## src/rtl/mac_pkg.sv

```systemverilog
// Shared definitions for the offset multiply-add pipeline and its consumers.
package mac_pkg;

    // Accept edge to out_valid, counted in rising edges with no stall.
    localparam int MAC_LAT = 4;

    // Offset added to every product-sum unless a different one is configured.
    localparam logic [15:0] DEFAULT_OFFSET = 16'h004E;

    // Result width of the default configuration.
    localparam int MAC_RES_W = 16;

    // One result beat as seen by a downstream consumer.
    typedef struct packed {
        logic [MAC_RES_W-1:0] g;
        logic                 ovf;
        logic                 acc_flag;
    } mac_result_t;

endpackage

```

## src/rtl/mac_offset_pipe_sat_add.sv

```systemverilog
// (OUT_W+1)-bit unsigned add. The carry into bit OUT_W is reported as ovf.
// The result either wraps to OUT_W bits or clamps to all-ones.
module sat_add #(
    parameter int OUT_W  = 16,
    parameter int SAT_EN = 0
) (
    input  logic [OUT_W:0]   x,
    input  logic [OUT_W:0]   y,
    output logic [OUT_W-1:0] sum,
    output logic             ovf
);

    logic [OUT_W:0] r;

    // Wide sum; any overflow beyond OUT_W bits is flagged and then wrapped or clamped.
    always_comb begin
        r   = x + y;
        ovf = r[OUT_W];
        if ((SAT_EN != 0) && r[OUT_W]) begin
            sum = '1;
        end else begin
            sum = r[OUT_W-1:0];
        end
    end

endmodule

```

## src/rtl/mac_offset_pipe.sv

```systemverilog
// Four-stage pipelined g = a*b + c + OFFSET with an optional running accumulate.
//
// Handshake: a beat transfers on the input when in_valid && in_ready, and on the
// output when out_valid && out_ready. Every stage moves together when
// adv = !out_valid || out_ready and holds otherwise. in_ready is adv.
module mac_offset_pipe
    import mac_pkg::*;
#(
    parameter int               DATA_W = 8,
    parameter int               OUT_W  = 16,
    parameter logic [OUT_W-1:0] OFFSET = OUT_W'(DEFAULT_OFFSET),
    parameter int               SAT_EN = 0
) (
    input  logic              clk,
    input  logic              reset,
    input  logic              in_valid,
    output logic              in_ready,
    input  logic              in_acc,
    input  logic [DATA_W-1:0] a,
    input  logic [DATA_W-1:0] b,
    input  logic [DATA_W-1:0] c,
    output logic              out_valid,
    input  logic              out_ready,
    output logic [OUT_W-1:0]  g,
    output logic              out_ovf
);

    localparam int PW  = 2 * DATA_W;
    localparam int OW1 = OUT_W + 1;

    logic adv;

    // S1: product, c and the accumulate flag travel together.
    logic              v1;
    logic [PW-1:0]     p1;
    logic [DATA_W-1:0] c1;
    logic              acc1;

    // S2: product plus c.
    logic              v2;
    logic [OW1-1:0]    s2;
    logic              acc2;

    // S3: plus the constant offset.
    logic              v3;
    logic [OW1-1:0]    t3;
    logic              acc3;

    // S4: output register and the running accumulator.
    logic              v4;
    logic [OUT_W-1:0]  g4;
    logic              ovf4;
    logic [OUT_W-1:0]  acc_q;

    logic [OW1-1:0]    add_x;
    logic [OUT_W-1:0]  sum4;
    logic              ovf_d;

    assign adv       = !v4 || out_ready;
    assign in_ready  = adv;
    assign out_valid = v4;
    assign g         = g4;
    assign out_ovf   = ovf4;

    // An in_acc=0 beat ignores the accumulator, which restarts the chain.
    always_comb begin
        add_x = '0;
        if (acc3) begin
            add_x = {1'b0, acc_q};
        end
    end

    sat_add #(
        .OUT_W  (OUT_W),
        .SAT_EN (SAT_EN)
    ) u_sat_add (
        .x   (add_x),
        .y   (t3),
        .sum (sum4),
        .ovf (ovf_d)
    );

    // Stage registers: all shift on adv, bubbles included; reset clears every valid.
    always_ff @(posedge clk) begin
        if (reset) begin
            v1    <= 1'b0;
            p1    <= '0;
            c1    <= '0;
            acc1  <= 1'b0;
            v2    <= 1'b0;
            s2    <= '0;
            acc2  <= 1'b0;
            v3    <= 1'b0;
            t3    <= '0;
            acc3  <= 1'b0;
            v4    <= 1'b0;
            g4    <= '0;
            ovf4  <= 1'b0;
            acc_q <= '0;
        end else if (adv) begin
            v1   <= in_valid;
            p1   <= PW'(a) * PW'(b);
            c1   <= c;
            acc1 <= in_acc;

            v2   <= v1;
            s2   <= OW1'(p1) + OW1'(c1);
            acc2 <= acc1;

            v3   <= v2;
            t3   <= s2 + OW1'(OFFSET);
            acc3 <= acc2;

            v4   <= v3;
            // Output and accumulator only change when a real beat enters S4.
            if (v3) begin
                g4    <= sum4;
                ovf4  <= ovf_d;
                acc_q <= sum4;
            end
        end
    end

endmodule

```

## config.mk

```make
export PLATFORM = ihp-sg13g2
export DESIGN_NAME = mac_offset_pipe
export DESIGN_NICKNAME = d
export VERILOG_FILES = /design/src/rtl/mac_pkg.sv /design/src/rtl/mac_offset_pipe_sat_add.sv /design/src/rtl/mac_offset_pipe.sv
export SDC_FILE = /design/constraint.sdc
export NUM_CORES = 1
export LEC_CHECK = 0
export BUFFER_PORTS_ARGS = -buffer_cell sg13g2_buf_1
export CAP_MARGIN = 40
export CORE_ASPECT_RATIO = 0.6
export CORE_MARGIN = 20
export CORE_UTILIZATION = 35
export DETAILED_ROUTE_END_ITERATION = 16
export GPL_ROUTABILITY_DRIVEN = 0
export SLEW_MARGIN = 20
export SYNTH_ARGS = -nofsm -noshare
export SYNTH_HDL_FRONTEND = slang
export SYNTH_HIERARCHICAL = 1
export SYNTH_SLANG_ARGS = --single-unit
```

## constraint.sdc

```tcl
create_clock -name clk -period 3.2 [get_ports clk]
set_input_delay 0.8 -clock clk [delete_from_list [all_inputs] [get_ports clk]]
set_output_delay 0.8 -clock clk [all_outputs]
set_load 0.05 [all_outputs]
```

**Yosys cells after proc, flatten, opt, wreduce, memory -nomap -nowiden**

Cells that the tools add are included.
W data, S select, Z words.

- Flip-flop bits (word level): 82
- Word-level logic and storage cells: 21

- Multipliers: 1
- Add/sub/neg operators: 3
- Muxes and demuxes: 1
- Reduce and logical (&&, ||, !) cells: 3

Operators with widths:

| kind | number |
|---|---|
| $add A16 B17 Y17 | 1 |
| $add A16 B8 Y17 | 1 |
| $add A17 B7 Y17 const B | 1 |
| $mul A8 B8 Y16 | 1 |
| $mux W16 | 1 |
| $reduce_and A2 Y1 | 1 |
| $logic_not A1 Y1 | 1 |
| $logic_or A1 B1 Y1 | 1 |

**Logic depth before layout (Yosys ltp)**

Gate-level depths: netlist (run 1).

- Word-level depth: 3
- Depth in mapped cells: 19

**By module**

The synthesis (run 1) kept the hierarchy.

By module, submodules not included:

| module | instances | area an instance (sq um) | cells an instance |
|---|---|---|---|
| mac_offset_pipe | 1 | 12331.5 | 931 |
| sat_add | 1 | 1418.7 | 135 |

**Worst setup path after synthesis (run 1)**

No wires, ideal clock.

- Path type: input-to-reg
- From: input port a[1]
- To: register p1[14]
- Library setup time: 117 ps
- Buffers on the path: 3
- Slack: 335 ps
- Stages: 16
- Arrival time: 2748 ps
- Cell sequence: buf_4 buf_4 nand2_1 xnor2_1 xnor2_1 xor2_1 mux2_1 and3_1 or2_1 buf_1 or4_1 a22oi_1 a21oi_2 o21ai_1 nand4_1 and3_1

- Longest elaborated chain between the ends: 1

Ends and longest elaborated chain:

| item | RTL line | text |
|---|---|---|
| start, declared | mac_offset_pipe.sv:19 | `input logic [DATA_W-1:0] a,` |
| $mul A8 B8 Y16 | mac_offset_pipe.sv:102 | `p1 <= PW'(a) * PW'(b);` |
| end signal, assigned | mac_offset_pipe.sv:102 |  |
| end, declared | mac_offset_pipe.sv:35 | `logic [PW-1:0] p1;` |

Every way passes these cells.
A chain may end at the register's enable or synchronous reset.

**Worst setup path after layout (run 1)**

- From: input port a[3]
- To: register p1[14]

The elaborated chain is that of the path after synthesis.

==> run_results.csv, run 1 <==
group,metric,value,unit
critical_path,critPathMostFrequentCell,"xnor2_1",
global_route,use_metal3,11.0,%
final_layout,drive_gt1_share,3.60,%
worst_hold_path,hold-path-endpoint,"v1",
global_route,antenna_found_initial,0,
synthesis,yosys-top-cells-area,"dfrbpq_1 29%, xnor2_1 11%, nand2_1 9.3%",
clocking,htree_levels,4,
timing,min_period,2.91,ns
global_route,gr-usage-all-layers,6.17,%
final_layout,stdcell_area,0.0157,mm²
floorplan,io_pins,48,
route,wl_metal2,12.7,mm
timing,slew_viol_final,0,
global_route,grt_most_used_layer,"Metal2",
flow_run,max_cap_viol_count,0,
critical_path,crit_slowest_cell,"xor2_1",
route,viasPerCell,5.64,
critical_path,path_max_fanout,6,
synthesis,synth_ff_type,"dfrbpq_1",
power_and_ir_drop,p_comb_share,26.7,%
clocking,insertion_delay,0.30,ns
global_route,grt_pass1_vias,7402,
power_and_ir_drop,p_leak,1430,nW
critical_path,slowest_delay,0.26,ns
synthesis,yosysTopAreaCell,"dfrbpq_1",
worst_hold_path,hold_path.class,"flop to flop",
critical_path,reg2reg_setup_slack,0.95,ns
clocking,cts_root_buf,"buf_8",
power_and_ir_drop,powerDensity,242,mW/mm²
timing,hold_ws,0.293,ns
synthesis,postSynthAreaPerCell,12.9,µm²
critical_path,cp-end-kind,"flop",
critical_path,rr_startpoint,"acc3",
floorplan,die_w,296,µm
timing,fin_tns_setup,0,ns
clocking,post_cts_resize_count,0,
final_layout,syn2layout_area_growth,13.9,%
global_route,grtUsagemetal4,0.0155,%
power_and_ir_drop,power.switching,1.00,mW
clocking,postCtsHoldBufs,0,
clocking,cts_num_sinks,82,
critical_path,worstSetupStartpointType,"input port",
floorplan,dieArea,0.0573,mm²
global_route,grt_max_degree,17,
critical_path,reg2regPathDepth,13,
placed_design,place_ws,-0.0188,ns
critical_path,critPathArrivalTime,3.09,ns
timing,setup_viol_count_final,0,
route,firstDrtPassIters,4,
clocking,clk_path_buf_depth,2,
clocking,cts.clk_slew.worst_paths,0.03,ns
timing,grt_setup_unrepaired,"false",
placed_design,place.port_buffers,47,
timing,clock_skew,0.00371,ns
route,drtIter0Drc,268,
floorplan,initial_core_util,36.5,%
clocking,cts_tree,"done",
final_layout,n_antenna_cell,0,
synthesis,yosysUniqueCellTypes,38,
status,violations,"fanout limit",
global_route,grt_use_metal2,13.9,%
critical_path,rr_endpoint,"out_ovf",
timing,worst_pin_slew,0.285,ns
floorplan,std_cell_rows,39,
route,wl_metal3,13.0,mm
worst_hold_path,hp-start,"v1",
floorplan,core_area,0.0376,mm²
critical_path,critPathKind,"input port to flop",
route,postRouteAntennaNets,0,
timing,fmax,344,MHz
synthesis,yosysSeqAreaShare,29.2,%
final_layout,fin_nets,1295,
global_route,grt_pass1_wl,43.2,mm
placed_design,hpwlAfterDp,21.6,mm
route,drt-total-wl,26.2,mm
status,status,"complete, but fails checks",
synthesis,ys_ff_latch,82,
route,wl_per_cell,20.5,µm
clocking,cts_made_buffers,17,
critical_path,path_cells,"buf_1, buf_1, nand2_2, xnor2_1, xnor2_1, xnor2_1, xor2_1, mux2_1, and3_1, or2_1, or4_1, a22oi_1, a21oi_2, o21ai_1, nand4_1, and3_1",
clocking,postCtsSetupBuffers,0,
timing,period_share,90.9,%
power_and_ir_drop,seqPwrFrac,44.0,%
power_and_ir_drop,ir_worst_vdd,4.53,mV
synthesis,synthesis.area,0.0138,mm²
power_and_ir_drop,clkPwrFrac,29.3,%
route,dr_wl_metal4,431,µm
timing,hold_viol,0,
worst_hold_path,hold_depth,2,
timing,drv_fanout,1,
placed_design,placed_cell_area,0.0148,mm²
route,vias,7205,
power_and_ir_drop,p_sw_share,26.4,%
critical_path,cp.required,3.39,ns
floorplan,taps,0,
synthesis,yosys.area.top_type_share,29.2,%
timing,slew_headroom,88.6,%
global_route,grt_overflow,0,
power_and_ir_drop,intPower,2.79,mW
route,drc,0,
timing,setup_slack,0.293,ns
synthesis,netlist_instances,1066,
synthesis,yosys_warnings,4,
floorplan,die_h,194,µm
==> per-stage QoR <==
stage	utilization, %	total power [mW]	instances
floorplan	-	2.46	1147
global placement	39.4	2.67	1247
global route	41.6	4.00	1278
finish	41.6	3.80	1278
CTS	41.6	3.82	1278
detailed placement	39.4	2.69	1247
==> worst max-delay path, delay by kind of cell <==
kind / cells / cell delay (ns)
XOR/XNOR: 4 / 0.63
AND/OR/NAND/NOR: 6 / 0.76
buffers and inverters: 2 / 0.30
multiplexers: 1 / 0.24
AO/OA/AOI/OAI: 3 / 0.34
==> worst max path at each step <==
stage,slack (ns),cells after the start,start,to
finish,0.29,16,a[3],p1[14]
global route,0.05,17,a[2],p1[13]
CTS,0.30,16,a[2],p1[14]
detailed placement,-0.02,16,a[2],p1[14]
global placement,0.07,16,a[2],p1[14]
floorplan,0.34,16,a[1],p1[14]
==> routing by layer <==
layer | part of all wire [%] | vias up
Metal2 | 49 | 3128
Metal5 | 0.13 | -
Metal4 | 1.6 | 2
Metal1 | - | 3978
Metal3 | 50 | 97
==> final cells by class <==
class	instances	area, µm²
inverter	26	142
clock inverter	14	76.2
tie	83	602
fill	2429	22000
timing repair buffer	171	1290
sequential	82	4020
clock buffer	17	749
multi-input combinational	885	8790
==> synth_stat cells (all sizes together), types with 10 or more instances <==
library cell and instances:
a21o 13, a21oi 97, a221oi 11, a22oi 30, and2 40, buf 71, dfrbpq 82, inv 26
nand2 184, nand2b 12, nand3 33, nand4 17, nor2 110, nor2b 19, nor3 40, o21ai 73
or2 13, or3 10, xnor2 105, xor2 44
==> power groups by stage <==
stage,registers (mW),clock network [mW],logic [mW]
finish,1.67,1.11,1.01
global route,1.68,1.18,1.14
CTS,1.67,1.13,1.01
detailed placement,1.68,0,1.01
global placement,1.68,0,0.988
floorplan,1.66,0,0.804
==> cell usage in the layout, fill, tap and decap left out, types with 9 or more instances in the layout <==
cell      netlist  final
or3_1          10     10
xnor2_1       105    105
nand4_1        17     17
a221oi_1       11     11
a21oi_1        95     95
nor2b_1        19     19
nand2b_1       12     12
nor2_1        110    110
a21o_1         12     12
nor3_1         39     39
buf_1          43    159
a22oi_1        30     30
buf_16          2     16
xor2_1         44     44
and2_1         40     40
o21ai_1        73     73
inv_1          26     40
and3_1          9      9
nand3_1        33     33
nand2_1       176    176
dfrbpq_1       82     82
or2_1          12     12
tiehi           1     82
==> registers in the layout, summed over array words and instances (netlist names), 8 cells and up <==
signal  count
acc_q      16
t3         17
s2         17
p1         16
c1          8
==> logic make-up (layout without fill, tap and decap cells) <==
group / after synthesis / in the layout / share of synthesized area (%)
and+or+nand+nor: 507 / 507 / 31.5
AOI/OAI and AO/OA: 224 / 224 / 16.0
xor gates and xnor gates: 149 / 149 / 15.7
buffers and inverters: 97 / 228 / 6.78
DFF: 82 / 82 / 29.2
muxes: 5 / 5 / 0.660
other: 2 / 83 / 0.106
Power figures use the tool's default switching activity.
==> run 2: changes to the inputs <==
--- a/config.mk
+++ b/config.mk
@@ -5,6 +5,7 @@
 export SDC_FILE = /design/constraint.sdc
 export NUM_CORES = 1
 export LEC_CHECK = 0
+export ABC_AREA = 1
 export BUFFER_PORTS_ARGS = -buffer_cell sg13g2_buf_1
 export CAP_MARGIN = 40
 export CORE_ASPECT_RATIO = 0.6
==> run 2 against run 1 <==
The flow still finishes with violations (fanout limit). Sequential power hardly changed. Sequential cell count is the same. Maximum frequency grew 3.6%. Global-route usage fell by 0.54 points. Wire length decreased by 20%. Design area fell by 10%. Sequential share of layout area increased by 2.9 points. Critical endpoint is now p1[12]. Largest cell class unchanged. Largest power group unchanged. Highest routed layer is now Metal4.
==> run_results.csv, run 2 <==
group,metric,value,unit
final_layout,reg_top3,"s2: 17 flops, t3: 17 flops",
critical_path,reg2reg_setup_slack,0.83,ns
synthesis,yosys_warnings,4,
critical_path,path_max_fanout,8,
clocking,cts_root_buf,"buf_8",
clocking,cts_tree,"done",
synthesis,netlist_instances,1007,
timing,grt_setup_unrepaired,"false",
floorplan,initial_core_util,36.6,%
floorplan,std_cell_rows,37,
clocking,post_cts_resize_count,0,
synthesis,synth_xor_area_share,15.1,%
timing,fmax,356,MHz
synthesis,synth_compound_area_share,15.9,%
route,viasPerCell,5.21,
synthesis,yosysTopAreaCell,"dfrbpq_1",
final_layout,final_cell_mix,"183 x nand2_1, 140 x inv_1, 113 x a21oi_1",
final_layout,final_cells,1173,
route,wl_per_cell,17.9,µm
timing,slew_headroom,89.8,%
critical_path,rr_startpoint,"p1[1]",
placed_design,dp_cells,1142,
route,wl_metal2,10.6,mm
final_layout,n_antenna_cell,0,
power_and_ir_drop,powerDensity,258,mW/mm²
placed_design,placed_cell_area,0.0132,mm²
synthesis,yosysUniqueCellTypes,29,
placed_design,place_ws,0.0740,ns
timing,clock_skew,0.00430,ns
critical_path,slowest_delay,0.18,ns
critical_path,rr_endpoint,"s2[15]",
final_layout,stdcell_area,0.0141,mm²
timing,min_period,2.81,ns
clocking,cts_num_sinks,82,
worst_hold_path,hold-path-endpoint,"acc_q[10]",
power_and_ir_drop,p_total,3.63,mW
critical_path,cp.required,3.37,ns
floorplan,io_pins,48,
flow_run,max_cap_viol_count,0,
critical_path,cp-end-kind,"flop",
global_route,grt_pass1_vias,6421,
critical_path,crit_slowest_cell,"buf_1",
final_layout,syn2layout_area_growth,13.0,%
synthesis,synth_mux_area_share,0,%
critical_path,critPathArrivalTime,2.98,ns
status,status,"complete, but fails checks",
final_layout,fillers,2207,
clocking,clk_path_buf_depth,2,
clocking,postCtsHoldBufs,0,
global_route,grt_pass1_wl,36.1,mm
final_layout,drive_gt1_share,6.82,%
timing,setup_viol_count_final,0,
timing,setup_slack,0.393,ns
floorplan,die_h,186,µm
power_and_ir_drop,p_leak,1290,nW
critical_path,worstSetupStartpointType,"input port",
final_layout,final_common_cell,"nand2_1",
synthesis,ys_ff_latch,82,
floorplan,core_area,0.0340,mm²
synthesis,yosys.area.top_type_share,32.3,%
clocking,insertion_delay,0.30,ns
floorplan,die_w,283,µm
critical_path,reg2regPathDepth,23,
clocking,cts_made_buffers,17,
route,drtIter0Drc,166,
critical_path,path_cells,"buf_1, nand2_2, xnor2_1, xnor2_1, xnor2_1, xnor2_1, nand2_1, a21oi_1, inv_2, nand2_2, nand2_1, nand2_2, nand2_2, nand2_1, nor2b_1, nand2_1, a21oi_1, a21oi_1, nor2b_1, xor2_1, a21oi_1",
timing,hold_viol,0,
synthesis,synthTopCellsByCount,"183 x nand2_1, 126 x inv_1, 113 x a21oi_1, 96 x o21ai_1, 86 x xnor2_1",
timing,hold_ws,0.295,ns
final_layout,seq_area,0.00402,mm²
global_route,gr-usage-all-layers,5.63,%
synthesis,postSynthAreaPerCell,12.3,µm²
final_layout,fin_nets,1190,
worst_hold_path,hp-start,"acc_q[10]",
synthesis,synthesis.area,0.0124,mm²
floorplan,dieArea,0.0527,mm²
critical_path,critPathKind,"input port to flop",
clocking,htree_levels,4,
placed_design,place.port_buffers,47,
timing,fin_tns_setup,0,ns
worst_hold_path,hold_depth,2,
timing,period_share,87.7,%
route,dr_wl_metal4,361,µm
synthesis,yosys-top-cells-area,"dfrbpq_1 32%, nand2_1 11%, xnor2_1 10%",
final_layout,final_core_util,41.4,%
placed_design,hpwlAfterDp,17.4,mm
global_route,antenna_found_initial,0,
status,violations,"fanout limit",
floorplan,taps,0,
clocking,cts.clk_slew.worst_paths,0.03,ns
route,postRouteAntennaNets,0,
synthesis,synth_comb_area_leader,"simple AND/OR/NAND/NOR gates",
clocking,postCtsSetupBuffers,0,
final_layout,multi_input_comb_area,0.00716,mm²
timing,slew_viol_final,0,
route,drt-total-wl,21.0,mm
power_and_ir_drop,ir_worst_vdd,4.17,mV
synthesis,synth_simple_gate_area_share,26.6,%
timing,worst_pin_slew,0.255,ns
global_route,grt_overflow,0,
route,vias,6107,
timing,drv_fanout,1,
synthesis,synth_ff_type,"dfrbpq_1",
route,wl_metal3,10.1,mm
route,firstDrtPassIters,4,
synthesis,yosysSeqAreaShare,32.3,%
global_route,grt_max_degree,17,
route,drc,0,
worst_hold_path,hold_path.class,"flop to flop",
synthesis,yosysMostFrequentCell,"nand2_1",
run 2: logic make-up after synthesis:
| family | count (synthesis) |
|---|---|
| and+or+nand+nor | 402 |
| AOI/OAI and AO/OA | 215 |
| buffers and inverters | 177 |
| xor gates and xnor gates | 129 |
| DFF | 82 |
| other | 2 |
run 2: report_power, final:
part	total, mW	switching, mW	internal, mW
Sequential	1.65	0.0701	1.58
Combinational	0.862	0.495	0.367
Clock	1.11	0.353	0.761
run 2: worst max path at each step:
stage	startpoint	to	slack (ns)
after floorplan	b[6]	p1[14]	0.53
after global placement	a[3]	p1[12]	0.11
after detailed placement	a[3]	p1[14]	0.07
after CTS	a[3]	p1[12]	0.40
after global routing	a[0]	p1[14]	0.08
final	b[6]	p1[12]	0.39
run 2: cell type report:
type	instances	share of cell area, %
timing repair buffer	100	5.16
multi-input combinational	746	51.0
sequential	82	28.6
inverter	131	5.14
clock buffer	17	5.33
clock inverter	14	0.542
tie	83	4.29
run 2: critical path, delay by kind of cell:
family / cells / cell delay, ns
XOR/XNOR: 5 / 0.71
AND/OR/NAND/NOR: 10 / 0.81
AO/OA/AOI/OAI: 4 / 0.40
buffers and inverters: 2 / 0.24
run 2: layer usage:
metal   GRT usage (%)  up-vias  part of all wire (%)
Metal1              -     3458                     -
Metal4         0.0168        0                   1.7
Metal2           13.0     2578                    50
Metal5              0        -                     0
Metal3           9.88       71                    48
